===== config.mk =====
export PLATFORM = ihp-sg13g2
export DESIGN_NAME = ad100_mem_arbiter
export DESIGN_NICKNAME = d
export VERILOG_FILES = /design/src/rtl/ad100_pkg.sv /design/src/rtl/ad100_rr_select.sv /design/src/rtl/ad100_mem_arbiter.sv
export SDC_FILE = /design/constraint.sdc
export NUM_CORES = 1
export LEC_CHECK = 0
export BUFFER_PORTS_ARGS = -buffer_cell sg13g2_buf_2
export CORE_MARGIN = 17
export CORE_UTILIZATION = 35
export DETAILED_ROUTE_END_ITERATION = 6
export PLACE_DENSITY_LB_ADDON = 0.05
export SLEW_MARGIN = 15
export SYNTH_ARGS = -nofsm -noshare
export SYNTH_HDL_FRONTEND = slang
export SYNTH_SLANG_ARGS = --single-unit

===== constraint.sdc =====
create_clock -name clk_i -period 1.1 [get_ports clk_i]
set_input_delay 0.22 -clock clk_i [delete_from_list [all_inputs] [get_ports clk_i]]
set_output_delay 0.22 -clock clk_i [all_outputs]
set_load 0.01 [all_outputs]

===== src/rtl/ad100_pkg.sv =====
// Shared types and constants for the ad100 memory arbiter: widths, port ids
// and the owner-state encoding.
package ad100_pkg;

  localparam int unsigned ADDR_W = 30;
  localparam int unsigned DATA_W = 32;

  localparam logic PORT_CPU = 1'b0;
  localparam logic PORT_DMA = 1'b1;

  typedef enum logic [1:0] {
    StIdle,
    StOwn0,
    StOwn1,
    StOwn1Locked
  } owner_state_e;

  // Owner state entered when `port` transfers; `lock` is req1_lock for a DMA transfer.
  function automatic owner_state_e port_state(input logic port, input logic lock);
    if (port == PORT_DMA) begin
      return lock ? StOwn1Locked : StOwn1;
    end
    return StOwn0;
  endfunction

endpackage


===== src/rtl/ad100_rr_select.sv =====
// Two-input round-robin winner picker with a DMA lock override; purely
// combinational, one-hot grant.
module ad100_rr_select
  import ad100_pkg::*;
(
  input  logic [1:0] valid_i,
  input  logic       last_grant_i,
  input  logic       locked_i,
  output logic [1:0] grant_o
);

  always_comb begin
    grant_o = 2'b00;
    if (locked_i && valid_i[PORT_DMA]) begin
      grant_o = 2'b10;
    end else if (&valid_i) begin
      // On a tie the port that did not win last time goes first.
      grant_o = (last_grant_i == PORT_DMA) ? 2'b01 : 2'b10;
    end else begin
      grant_o = valid_i;
    end
  end

endmodule


===== src/rtl/ad100_mem_arbiter.sv =====
// Shares one synchronous single-port RAM between the ad100 CPU data port (0)
// and the loader/debug DMA port (1); read data returns one cycle later.
module ad100_mem_arbiter
  import ad100_pkg::*;
#(
  parameter int unsigned AddrW = ADDR_W,
  parameter int unsigned DataW = DATA_W,
  localparam int unsigned BeW  = DataW / 8
) (
  input  logic             clk_i,
  input  logic             rst_ni,

  input  logic             req0_valid_i,
  output logic             req0_ready_o,
  input  logic [AddrW-1:0] req0_addr_i,
  input  logic             req0_we_i,
  input  logic [BeW-1:0]   req0_be_i,
  input  logic [DataW-1:0] req0_wdata_i,
  output logic             rsp0_valid_o,
  output logic [DataW-1:0] rsp0_rdata_o,

  input  logic             req1_valid_i,
  output logic             req1_ready_o,
  input  logic [AddrW-1:0] req1_addr_i,
  input  logic             req1_we_i,
  input  logic [BeW-1:0]   req1_be_i,
  input  logic [DataW-1:0] req1_wdata_i,
  input  logic             req1_lock_i,
  output logic             rsp1_valid_o,
  output logic [DataW-1:0] rsp1_rdata_o,

  output logic             mem_en_o,
  output logic [AddrW-1:0] mem_addr_o,
  output logic [BeW-1:0]   mem_we_o,
  output logic [DataW-1:0] mem_wdata_o,
  input  logic [DataW-1:0] mem_rdata_i
);

  logic [1:0]   sel_grant, grant;
  logic         xfer, win, win_we;
  logic         last_grant_q, last_grant_d;
  logic         locked_q, locked_d;
  logic         rsp_pend_q, rsp_pend_d;
  logic         rsp_owner_q, rsp_owner_d;
  logic         rsp_we_q, rsp_we_d;
  logic         rsp_live;
  logic [DataW-1:0] rsp_data;
  owner_state_e state_q, state_d;

  ad100_rr_select u_rr_select (
    .valid_i      ({req1_valid_i, req0_valid_i}),
    .last_grant_i (last_grant_q),
    .locked_i     (locked_q),
    .grant_o      (sel_grant)
  );

  // Nothing is accepted while reset is held.
  assign grant        = rst_ni ? sel_grant : 2'b00;
  assign req0_ready_o = grant[PORT_CPU];
  assign req1_ready_o = grant[PORT_DMA];
  assign xfer         = |grant;
  assign win          = grant[PORT_DMA];

  always_comb begin
    mem_en_o    = 1'b0;
    mem_addr_o  = '0;
    mem_we_o    = '0;
    mem_wdata_o = '0;
    win_we      = 1'b0;
    if (xfer) begin
      mem_en_o = 1'b1;
      if (win == PORT_DMA) begin
        mem_addr_o  = req1_addr_i;
        mem_wdata_o = req1_wdata_i;
        mem_we_o    = req1_be_i & {BeW{req1_we_i}};
        win_we      = req1_we_i;
      end else begin
        mem_addr_o  = req0_addr_i;
        mem_wdata_o = req0_wdata_i;
        mem_we_o    = req0_be_i & {BeW{req0_we_i}};
        win_we      = req0_we_i;
      end
    end
  end

  always_comb begin
    last_grant_d = xfer ? win : last_grant_q;
    locked_d     = req1_lock_i ? (locked_q | grant[PORT_DMA]) : 1'b0;
    rsp_pend_d   = xfer;
    rsp_owner_d  = win;
    rsp_we_d     = win_we;

    state_d = state_q;
    if (xfer) begin
      state_d = port_state(win, req1_lock_i);
    end else if ((state_q == StOwn1Locked) && !req1_lock_i) begin
      state_d = StOwn1;
    end
  end

  always_ff @(posedge clk_i) begin
    if (!rst_ni) begin
      last_grant_q <= PORT_DMA;
      locked_q     <= 1'b0;
      rsp_pend_q   <= 1'b0;
      rsp_owner_q  <= PORT_CPU;
      rsp_we_q     <= 1'b0;
      state_q      <= StIdle;
    end else begin
      last_grant_q <= last_grant_d;
      locked_q     <= locked_d;
      rsp_pend_q   <= rsp_pend_d;
      rsp_owner_q  <= rsp_owner_d;
      rsp_we_q     <= rsp_we_d;
      state_q      <= state_d;
    end
  end

  // A response still pending when reset arrives is suppressed, not delivered.
  assign rsp_live     = rsp_pend_q & rst_ni;
  assign rsp_data     = rsp_we_q ? '0 : mem_rdata_i;
  assign rsp0_valid_o = rsp_live && (rsp_owner_q == PORT_CPU);
  assign rsp1_valid_o = rsp_live && (rsp_owner_q == PORT_DMA);
  assign rsp0_rdata_o = rsp0_valid_o ? rsp_data : '0;
  assign rsp1_rdata_o = rsp1_valid_o ? rsp_data : '0;

endmodule


==> results of run 1 <==
-- critical path: cells and delay by family (launching register included) --
| kind | cells | cell delay (ps) |
|---|---|---|
| buffers and inverters | 4 | 380 |
| and+or+nand+nor | 2 | 160 |
| muxes | 1 | 160 |
| DFF | 1 | 190 |
-- kinds of logic after synthesis --
logic type | share of synthesized area, %
simple gates | 38.1
flops | 6.85
other cells | 0.203
buf+inv | 19.9
compound gates | 1.01
mux | 34.0
-- report_power, final --
| group | internal [mW] | switching [mW] |
|---|---|---|
| combinational | 0.623 | 0.419 |
| sequential | 0.259 | 0.00683 |
| clock | 0.102 | 0.0502 |
| total | 0.983 | 0.476 |
-- state kept, by name, summed over array words and instances (netlist names) --
register      cells
rsp_we_q          1
rsp_owner_q       1
locked_q          1
rsp_pend_q        1
last_grant_q      1
-- metrics by stage --
step	utilization [%]	worst slack, ps	cell area [um2]	total power [mW]	setup TNS, ps
after floorplan	-	90.8	3610	0.694	0
after global placement	67.6	-108	6700	1.16	-5160
after detailed placement	67.6	-122	6700	1.18	-5940
after CTS	69.4	-156	6870	1.36	-9100
after global routing	74.8	-213	7410	1.56	-13490
final	74.8	-162	7410	1.46	-9320
-- per-layer routing --
metal | vias up | track usage (%)
Metal5 | - | 0
Metal4 | 0 | 0
Metal3 | 63 | 18.0
Metal2 | 1414 | 28.2
Metal1 | 1734 | -
-- final cells by class --
| type | count | area [um2] | area share (%) |
|---|---|---|---|
| clock inverter | 1 | 5.44 | 0.0734 |
| inverter | 76 | 415 | 5.60 |
| timing repair buffer | 362 | 3900 | 52.5 |
| clock buffer | 3 | 43.5 | 0.587 |
| tie | 5 | 36.3 | 0.489 |
| sequential | 5 | 250 | 3.38 |
| multi-input combinational | 246 | 2770 | 37.3 |
-- path summary, 6_finish.rpt --
check,slack [ps],end,depth (start not counted),from
setup reg to reg,210,rsp_we_q,6,locked_q
setup / recovery,-160,mem_addr_o[0],7,locked_q
hold / removal,210,locked_q,3,req1_lock_i
hold reg to reg,380,locked_q,3,locked_q
-- repair_timing --
item,4_1_cts,5_1_grt
hold buffers,0,0
setup buffers,1,2
endpoints found under the setup margin,89,126
gates resized for setup,14,75
pin swaps,2,30
-- cells in the final DEF (no fill, tap or decap), types with 3 or more instances in the layout --
cell	n
tiehi	5
buf_4	7
nor3_1	5
dfrbpq_2	3
and2_1	5
buf_8	15
nand2b_1	33
inv_1	76
mux2_1	67
nor2_2	42
nor2_1	85
buf_1	15
buf_16	11
buf_2	317
==> summary.md, run 1 <==
| Metric | Value |
|---|---|
| Status | finished, violations left |
| Failing checks | negative setup slack |
| Metal4 WL | 376 um |
| Cells after synthesis | roughly 360 |
| Max Slew Vio Count | 0 |
| CP max-delay cell | dfrbpq_2 |
| Die ar. | 18,300 um2 |
| Metal3 Routed Length | ~7300 um |
| Primary FF master, synth | dfrbpq_1 |
| Max-fanout violation count | 0 |
| H-tree depth | 1 |
| RSZ-0062 raised after global routing | yes |
| Worst hold path class | in -> reg |
| Vias in the first global route | 3,159 |
| Input/output buffers | around 300 |
| Crit path cell chain | nand3b_1 -> nand3_1 -> buf_4 -> buf_16 -> buf_2 -> mux2_1 -> buf_2 |
| Setup CP Type | reg -> out |
| P_leak | between 200 and 250 nW |
| Die Ht | around 140 um |
| Placed cells | 691 |
| Period utilisation layout | 115% |
| Area fraction of the dominant cell type after synthesis | 34.0% |
| Fmax | a little under 800 MHz |
| First-pass GRT wire length | between 20,000 and 25,000 um |
| WL/cell | 24.1 um |
| Crit end category | primary output |
| DR vias | 3,211 |
| Final ANT Viol Nets | 0 |
| Post-Route WL | 16,800 um |
| CTS clock-pin slew for the worst setup and hold paths | 30 ps |
| Worst-Skew Late Latency | 160 ps |
| CTS tree | built |
| CTS Buffer Depth | 2 |
| Crit path launch type | register |
| Num Clock Sinks | 5 |
| Worst vdd ir | 0.00441 V |
| Max-Cap Viols | 0 |
| Synth Register Bits | 5 |
| Metal2 Wirelength | 9150 um |
| Die Wd | between 100 and 150 um |
| Fin Hold WS | 212 ps |
| # Taps | 0 |
| Clock root buffer master | buf_4 |
| Max layer used | Metal4 |
| First drt pass iteration count | 4 |
| Grt ovf | 0 |
| Slew headroom | a little over nine tenths |
| I/O pin count | 306 |
| Crit-path max cell delay | 190 ps |
| Residual DRC | 0 |
| Starting Density | between 30% and 40% |
| Avg Cell Area, Syn | 10.1 um2 |
| CTS buffer count | 3 |
| Gr usage total | 11.2% |
| Fill cells | roughly 500 |
| Cell variety after synth | 17 |
| Setup Viol. Count Final | 67 |
| Largest cells by area after synthesis | mux2_1, nor2_1, inv_1 |
| Critical-path maximum fanout | 7 |
| Worst Tran Pin Value | 108 ps |
| Synth area leader | mux2_1 |
| Top cells by count, synth | nor2_1, inv_1, mux2_1 |
| Gpl congestion | about 0.63 |
| Pwr dens | 197 nW/um2 |
| Synthesized area | 3580 um2 |
| Layout Cells excl Fill | ~700 |
| Row cnt | 26 |
| Initial antenna violation count | 0 |
| Share of cells above drive strength 1 | a little under three fifths |
| Final Hold Viols | 0 |
| Top-count cell post-synth | nor2_1 |
| Seq/Total Area, Yosys | 6.85% |
| Area growth from synthesis to layout | 107% |
| Dpl hpwl | 14,700 um |
| Largest net degree at the start of global routing | 9 |
| Yosys warns | 1 |
| Period minus WS final | 1260 ps |
| Drt initial violations | 162 |
| Data required, critical path | 880 ps |
| Fin nets | 870 |
| Clk_skew | 0.384 ps |
| CP most frequent cell | buf_2 |
| Ant diodes | 0 |
| Vias per Instance | 4.60 |
| Core area | 9910 um2 |
| Worst EP arrival | around 1000 ps |
| Post-route setup slack | -162 ps |
Note: power is estimated with default switching activity, not from simulation.
==> run 2: changes to the inputs <==
- PLACE_DENSITY: not set -> 0.8
- PLACE_DENSITY_LB_ADDON: 0.05 -> not set
==> run 2 against run 1 <==
The flow still finishes with violations (negative setup slack). Die area unchanged. Utilization increased by 2.3 points. Count of clock-buffer cells in the layout unchanged. Final area increased by 3.1%. Setup slack got worse by 26 ps. Critical path depth unchanged. First-iteration DRC count increased by 51%. Via count increased by 6.0%. Routed wire length increased by 12%. Total power increased by 3.1%. Register-to-register slack about the same. Clock power decreased by 3%.
==> summary.md, run 2 (synthesized netlist as in run 1, its figures left out) <==
| Metric | Value |
|---|---|
| CP top delay family | buffers and inverters |
| Clk_skew | 1.04 ps (+0.655 ps) |
| CP most frequent cell | buf_16 |
| Crit end category | primary output |
| Share of cells above drive strength 1 | 57.5% (+0.79 points) |
| Failing checks | negative setup slack |
| Worst EP arrival | 1070 ps (+30 ps) |
| Residual DRC | 0 (unchanged) |
| Die Wd | 135 um (unchanged) |
| Setup CP Type | reg -> out |
| H-tree depth | 1 (unchanged) |
| Setup Viol. Count Final | 69 (+3.0%) |
| R2R depth | 5 (-1) |
| Hold buffer count at cts | 0 (unchanged) |
| Internal power | 1.00 mW (+1.8%) |
| I/O pin count | 306 (unchanged) |
| Die Ht | 135 um (unchanged) |
| Area growth from synthesis to layout | 114% |
| Crit path launch type | register |
| Max Slew Vio Count | 0 (unchanged) |
| Fmax | 777 MHz (-2.0%) |
| First drt pass iteration count | 4 (unchanged) |
| Slew headroom | 93.5% (-2.2 points) |
| Combinational fraction of design power | 72.8% (+1.4 points) |
| Post-route setup slack | -188 ps (-25.9 ps) |
| Fin Setup TNS | -10,320 ps (-994 ps) |
| Max-fanout violation count | 0 (unchanged) |
| FF-to-FF setup slack | 210 ps (about the same) |
| CTS tree | built |
| Worst setup path endpoint | mem_addr_o[17] |
| Gr usage total | 12.2% (+0.91 points) |
| Critical path startpoint | locked_q |
| # Taps | 0 (unchanged) |
| Fin nets | 876 (+0.69%) |
| First-pass GRT wire length | 24,300 um (+6.1%) |
| CTS clock-pin slew for the worst setup and hold paths | 30 ps (about the same) |
| Crit path cell chain | nand3b_1 -> nand3_1 -> buf_8 -> buf_16 -> buf_16 -> mux2_1 -> buf_2 |
| Clock root buffer master | buf_4 |
| Dpl hpwl | 15,700 um (+6.8%) |
| Sequential power share | 17.5% (-0.7 points) |
| Vias in the first global route | 3,274 (+3.6%) |
| Final Hold Viols | 0 (unchanged) |
| Most frequent cells in the layout | buf_2, nor2_1, inv_1, mux2_1, nor2_2 |
| Grt ovf | 0 (unchanged) |
| Row cnt | 26 (unchanged) |
| Data required, critical path | 880 ps (about the same) |
| Largest net degree at the start of global routing | 9 (unchanged) |
| WL/cell | 26.8 um (+11%) |
| Status | finished, violations left |
| Max-Cap Viols | 0 (unchanged) |
| RSZ-0062 raised after global routing | yes |
| Core area | 9910 um2 (unchanged) |
| CP Depth | 7 (unchanged) |
| Starting Density | 36.1% (unchanged) |
| Net switching power | 0.503 mW (+5.7%) |
| Crit-path max cell delay | 190 ps (about the same) |
| Initial antenna violation count | 0 (unchanged) |
| Period utilisation layout | 117% (+2.4 points) |
| Pwr dens | 197 nW/um2 (about the same) |
| Clk pwr share | 9.8% (-0.6 points) |
| Period minus WS final | 1290 ps (+25.9 ps) |
| Fin Hold WS | 221 ps (+8.84 ps) |
| Input/output buffers | 305 (unchanged) |
| Ant diodes | 0 (unchanged) |
| Worst vdd ir | 0.00176 V (-60%) |
| Post-Route WL | 18,900 um (+12%) |
| Vias per Instance | 4.84 (+5.1%) |
| CP max-delay cell | dfrbpq_2 |
| DR vias | 3,404 (+6.0%) |
| CTS Buffer Depth | 2 (unchanged) |
| Worst hold path class | in -> reg |
| Worst R2R End | rsp_we_q |
| Reg2Reg Launch Point | locked_q |
| Fill cells | 444 (-11%) |
| Drt initial violations | 245 (+51%) |
| Switching Share | 33.4% (+0.85 points) |
| Gpl congestion | 0.678 (+8.0%) |
| Worst Tran Pin Value | 162 ps (+54.8 ps) |
| Most common cell after layout, fill and taps aside | buf_2 |
| Final ANT Viol Nets | 0 (unchanged) |
| Worst-Skew Late Latency | 160 ps (about the same) |
| P_leak | 225 nW (-1.5%) |
| Num Clock Sinks | 5 (unchanged) |
| Critical-path maximum fanout | 7 (unchanged) |
| CP Buf/Inv Count | 4 (unchanged) |
| Die ar. | 18,300 um2 (unchanged) |
| CTS buffer count | 3 (unchanged) |
[run 2: changes by cell type in the layout (fill, tap and decap cells not counted), sizes merged]
cell and change:
buf +6
[run 2: area by class of cell]
| cell class | instances | area [um2] | area share [%] |
|---|---|---|---|
| inverter | 76 | 414 | 5.41 |
| tie | 5 | 36.3 | 0.475 |
| clock buffer | 3 | 43.5 | 0.570 |
| clock inverter | 1 | 5.44 | 0.0712 |
| sequential | 5 | 247 | 3.23 |
| multi-input combinational | 246 | 2810 | 36.8 |
| timing repair buffer | 368 | 4090 | 53.5 |
[run 2: routing by layer]
metal / global-route usage [%] / part of all wire (%) / wire (um) / vias to the layer above
Metal1: - / - / - / 1748
Metal5: 0 / 0 / 0 / -
Metal2: 28.8 / 49 / 9200 / 1516
Metal3: 20.6 / 47 / 8890 / 140
Metal4: 0.154 / 4.2 / 785 / 0
[run 2: how the worst min path moves through the flow]
stage,start,to,cells past startpoint
floorplan,locked_q,locked_q,2
global placement,locked_q,locked_q,3
detailed placement,locked_q,locked_q,3
CTS,req1_lock_i,locked_q,3
global route,req1_lock_i,locked_q,3
finish,req1_lock_i,locked_q,3
[run 2: timing repair]
item / in CTS / in global routing
cloned: 0 / 0
gates resized for setup: 20 / 91
setup buffers: 5 / 6
setup endpoints to repair: 88 / 132
pin swaps: 1 / 3
[run 2: power groups by stage]
stage	Combinational [mW]	Sequential, mW	Clock (mW)
2_1_floorplan	0.432	0.262	0
3_3_place_gp	0.909	0.263	0
3_5_place_dp	0.938	0.264	0
4_1_cts	0.976	0.262	0.151
5_1_grt	1.16	0.264	0.162
6_report	1.09	0.263	0.147
[run 2: worst register-to-register path: cells and delay by family, from the launching register on]
kind / cells / stage delay [ps]
multiplexers: 1 / 140
AND/OR/NAND/NOR: 2 / 190
flip-flops: 1 / 190
buffers and inverters: 2 / 250
[run 2: metrics by stage]
stage                     instances  power (mW)  worst slack, ps  instance area [um2]  util, %
final                           704        1.50             -188                 7640     77.2
after global placement          690        1.17             -137                 6750     68.2
after detailed placement        690        1.20             -168                 6750     68.2
after global routing            704        1.59             -242                 7640     77.2
after floorplan                 359       0.694             90.8                 3610        -
after CTS                       699        1.39             -211                 7020     70.8
==> run 3: changes to the inputs <==
- CTS_BUF_LIST: not set -> sg13g2_buf_16
==> run 3 against run 2 <==
Via count down 2.4%. Non-clock buffer count up 3. Critical path depth did not move. Sequential power barely moved. Clock power rose to 3.3 times the previous value. Combinational power about the same. Routed wire length down 3.7%. Largest cell class unchanged. First-iteration DRC count fell by 20%. The flow still finishes with violations (negative setup slack). Hold slack gained 50 ps.
==> summary.md, run 3 (synthesized netlist as in run 1, its figures left out) <==
| Metric | Value |
|---|---|
| Worst hold path class | in -> reg |
| Layout Cells excl Fill | 707 (+0.43%) |
| Drt initial violations | 195 (-20%) |
| Num Clock Sinks | 5 (unchanged) |
| CP max-delay cell | dfrbpq_2 |
| Residual DRC | 0 (unchanged) |
| Most common cell after layout, fill and taps aside | buf_2 |
| FF-to-FF setup slack | 170 ps (-40 ps) |
| Grt ovf | 0 (unchanged) |
| Period utilisation layout | 116% (-1.4 points) |
| Clk pwr share | 26.3% (+17 points) |
| First drt pass iteration count | 4 (unchanged) |
| Net switching power | 0.519 mW (+3.1%) |
| Pwr dens | 239 nW/um2 (+21%) |
| Data required, critical path | 880 ps (about the same) |
| Placed cells | 690 (unchanged) |
| Max-fanout violation count | 0 (unchanged) |
| Input/output buffers | 305 (unchanged) |
| Util after Layout | 77.2% (unchanged) |
| Die Wd | 135 um (unchanged) |
| Crit path cell chain | nand3b_1 -> nand3_1 -> buf_8 -> buf_16 -> buf_1 -> mux2_1 -> buf_2 |
| Worst EP arrival | 1050 ps (-20 ps) |
| CTS tree | built |
| Combinational fraction of design power | 59.3% (-14 points) |
| Core area | 9910 um2 (unchanged) |
| Worst-Skew Late Latency | 120 ps (-40 ps) |
| I/O pin count | 306 (unchanged) |
| Fin nets | 879 (+0.34%) |
| Reg2Reg Launch Point | locked_q |
| Vias per Instance | 4.70 (-2.8%) |
| Crit end category | primary output |
| Gr usage total | 12.2% (+0.045 points) |
| DR vias | 3,323 (-2.4%) |
| Clk_skew | 0.593 ps (-0.447 ps) |
| Crit path launch type | register |
| Row cnt | 26 (unchanged) |
| Post-route setup slack | -172 ps (+15.4 ps) |
| Period minus WS final | 1270 ps (-15.4 ps) |
| Slew headroom | 91.9% (-1.6 points) |
| Final Hold Viols | 0 (unchanged) |
| Post-Route WL | 18,200 um (-3.7%) |
| CTS buffer count | 3 (unchanged) |
| Vias in the first global route | 3,317 (+1.3%) |
| RSZ-0062 raised after global routing | yes |
| Critical-path maximum fanout | 7 (unchanged) |
| Initial antenna violation count | 0 (unchanged) |
| CTS Buffer Depth | 2 (unchanged) |
| First-pass GRT wire length | 24,500 um (+0.86%) |
| Hold buffer count at cts | 0 (unchanged) |
| Ant diodes | 0 (unchanged) |
| Hold Path Cell Cnt | 3 (unchanged) |
| Max-Cap Viols | 0 (unchanged) |
| Critical path startpoint | locked_q |
| Worst R2R End | rsp_we_q |
| Fin Setup TNS | -9300 ps (+1020 ps) |
| Cell area after layout | 7640 um2 (unchanged) |
| Dpl hpwl | 15,700 um (unchanged) |
| # Taps | 0 (unchanged) |
| Clock root buffer master | buf_16 |
| Worst vdd ir | 0.00711 V (+300%) |
| Worst Tran Pin Value | 202 ps (+39.5 ps) |
| Sequential power share | 14.4% (-3.1 points) |
| Fin Hold WS | 270 ps (+49.6 ps) |
| Final ANT Viol Nets | 0 (unchanged) |
| Status | finished, violations left |
| Die Ht | 135 um (unchanged) |
| Max Slew Vio Count | 0 (unchanged) |
| CTS clock-pin slew for the worst setup and hold paths | 20 ps (about the same) |
| Internal power | 1.31 mW (+31%) |
| Gpl congestion | 0.678 (unchanged) |
| Worst setup path endpoint | mem_addr_o[0] |
| Placed Area | 6750 um2 (unchanged) |
| WL/cell | 25.7 um (-4.1%) |
| Switching Share | 28.4% (-5.0 points) |
| Fill cells | 456 (+2.7%) |
| Starting Density | 36.1% (unchanged) |
| R2R depth | 6 (+1) |
| P_leak | 224 nW (-0.63%) |
| Crit-path max cell delay | 180 ps (about the same) |
| Largest net degree at the start of global routing | 9 (unchanged) |
| H-tree depth | 1 (unchanged) |
| Die ar. | 18,300 um2 (unchanged) |
| Fmax | 786 MHz (+1.2%) |
| Setup CP Type | reg -> out |
| Area growth from synthesis to layout | 114% (unchanged) |
| Most frequent cells in the layout | buf_2, nor2_1, inv_1, mux2_1, nand2b_1 |
| Share of cells above drive strength 1 | 52.5% (-5.1 points) |
| Failing checks | negative setup slack |
| Setup Viol. Count Final | 67 (-2.9%) |
## run 3: cell type report
cell class / instances / area, um2 / area share [%]
Clock inverter: 1 / 5.44 / 0.0712
Clock buffer: 3 / 136 / 1.78
Multi-Input combinational cell: 246 / 2680 / 35.1
Timing Repair Buffer: 371 / 4130 / 54.0
Inverter: 76 / 414 / 5.41
Sequential cell: 5 / 247 / 3.23
Tie cell: 5 / 36.3 / 0.475
## run 3: timing repair
item / CTS / global route
setup buffers: 8 / 5
gates resized for setup: 30 / 46
setup endpoints to repair: 88 / 130
pin swaps: 2 / 3
## run 3: through the flow
stage	setup slack [ps]	total power, mW
2_1_floorplan	90.8	0.694
3_3_place_gp	-137	1.17
3_5_place_dp	-168	1.20
4_1_cts	-167	1.75
5_1_grt	-250	1.92
6_report	-172	1.83
## run 3: worst min-delay path by stage
stage	endpoint	from	slack (ps)
after floorplan	locked_q	locked_q	270
after global placement	locked_q	locked_q	350
after detailed placement	locked_q	locked_q	370
after CTS	locked_q	req1_lock_i	260
after global routing	locked_q	req1_lock_i	280
final	locked_q	req1_lock_i	270
## run 3: power groups by stage
stage / clock, mW / combinational, mW / sequential [mW]
floorplan: 0 / 0.432 / 0.262
global placement: 0 / 0.909 / 0.263
detailed placement: 0 / 0.938 / 0.264
CTS: 0.485 / 0.998 / 0.263
global route: 0.498 / 1.16 / 0.264
finish: 0.480 / 1.08 / 0.263
## run 3: worst max-delay path, delay by kind of cell, from the launching register on
kind / cells / cell delay [ps]
buffers and inverters: 4 / 400
and+or+nand+nor: 2 / 210
muxes: 1 / 140
DFF: 1 / 180
## run 3: metal layers
metal	part of all wire (%)	wire length (um)	vias to the layer above	track usage (%)
Metal5	0.083	15	-	0
Metal4	3.6	660	2	0.308
Metal3	48	8670	107	20.7
Metal2	49	8820	1454	28.7
Metal1	-	-	1760	-
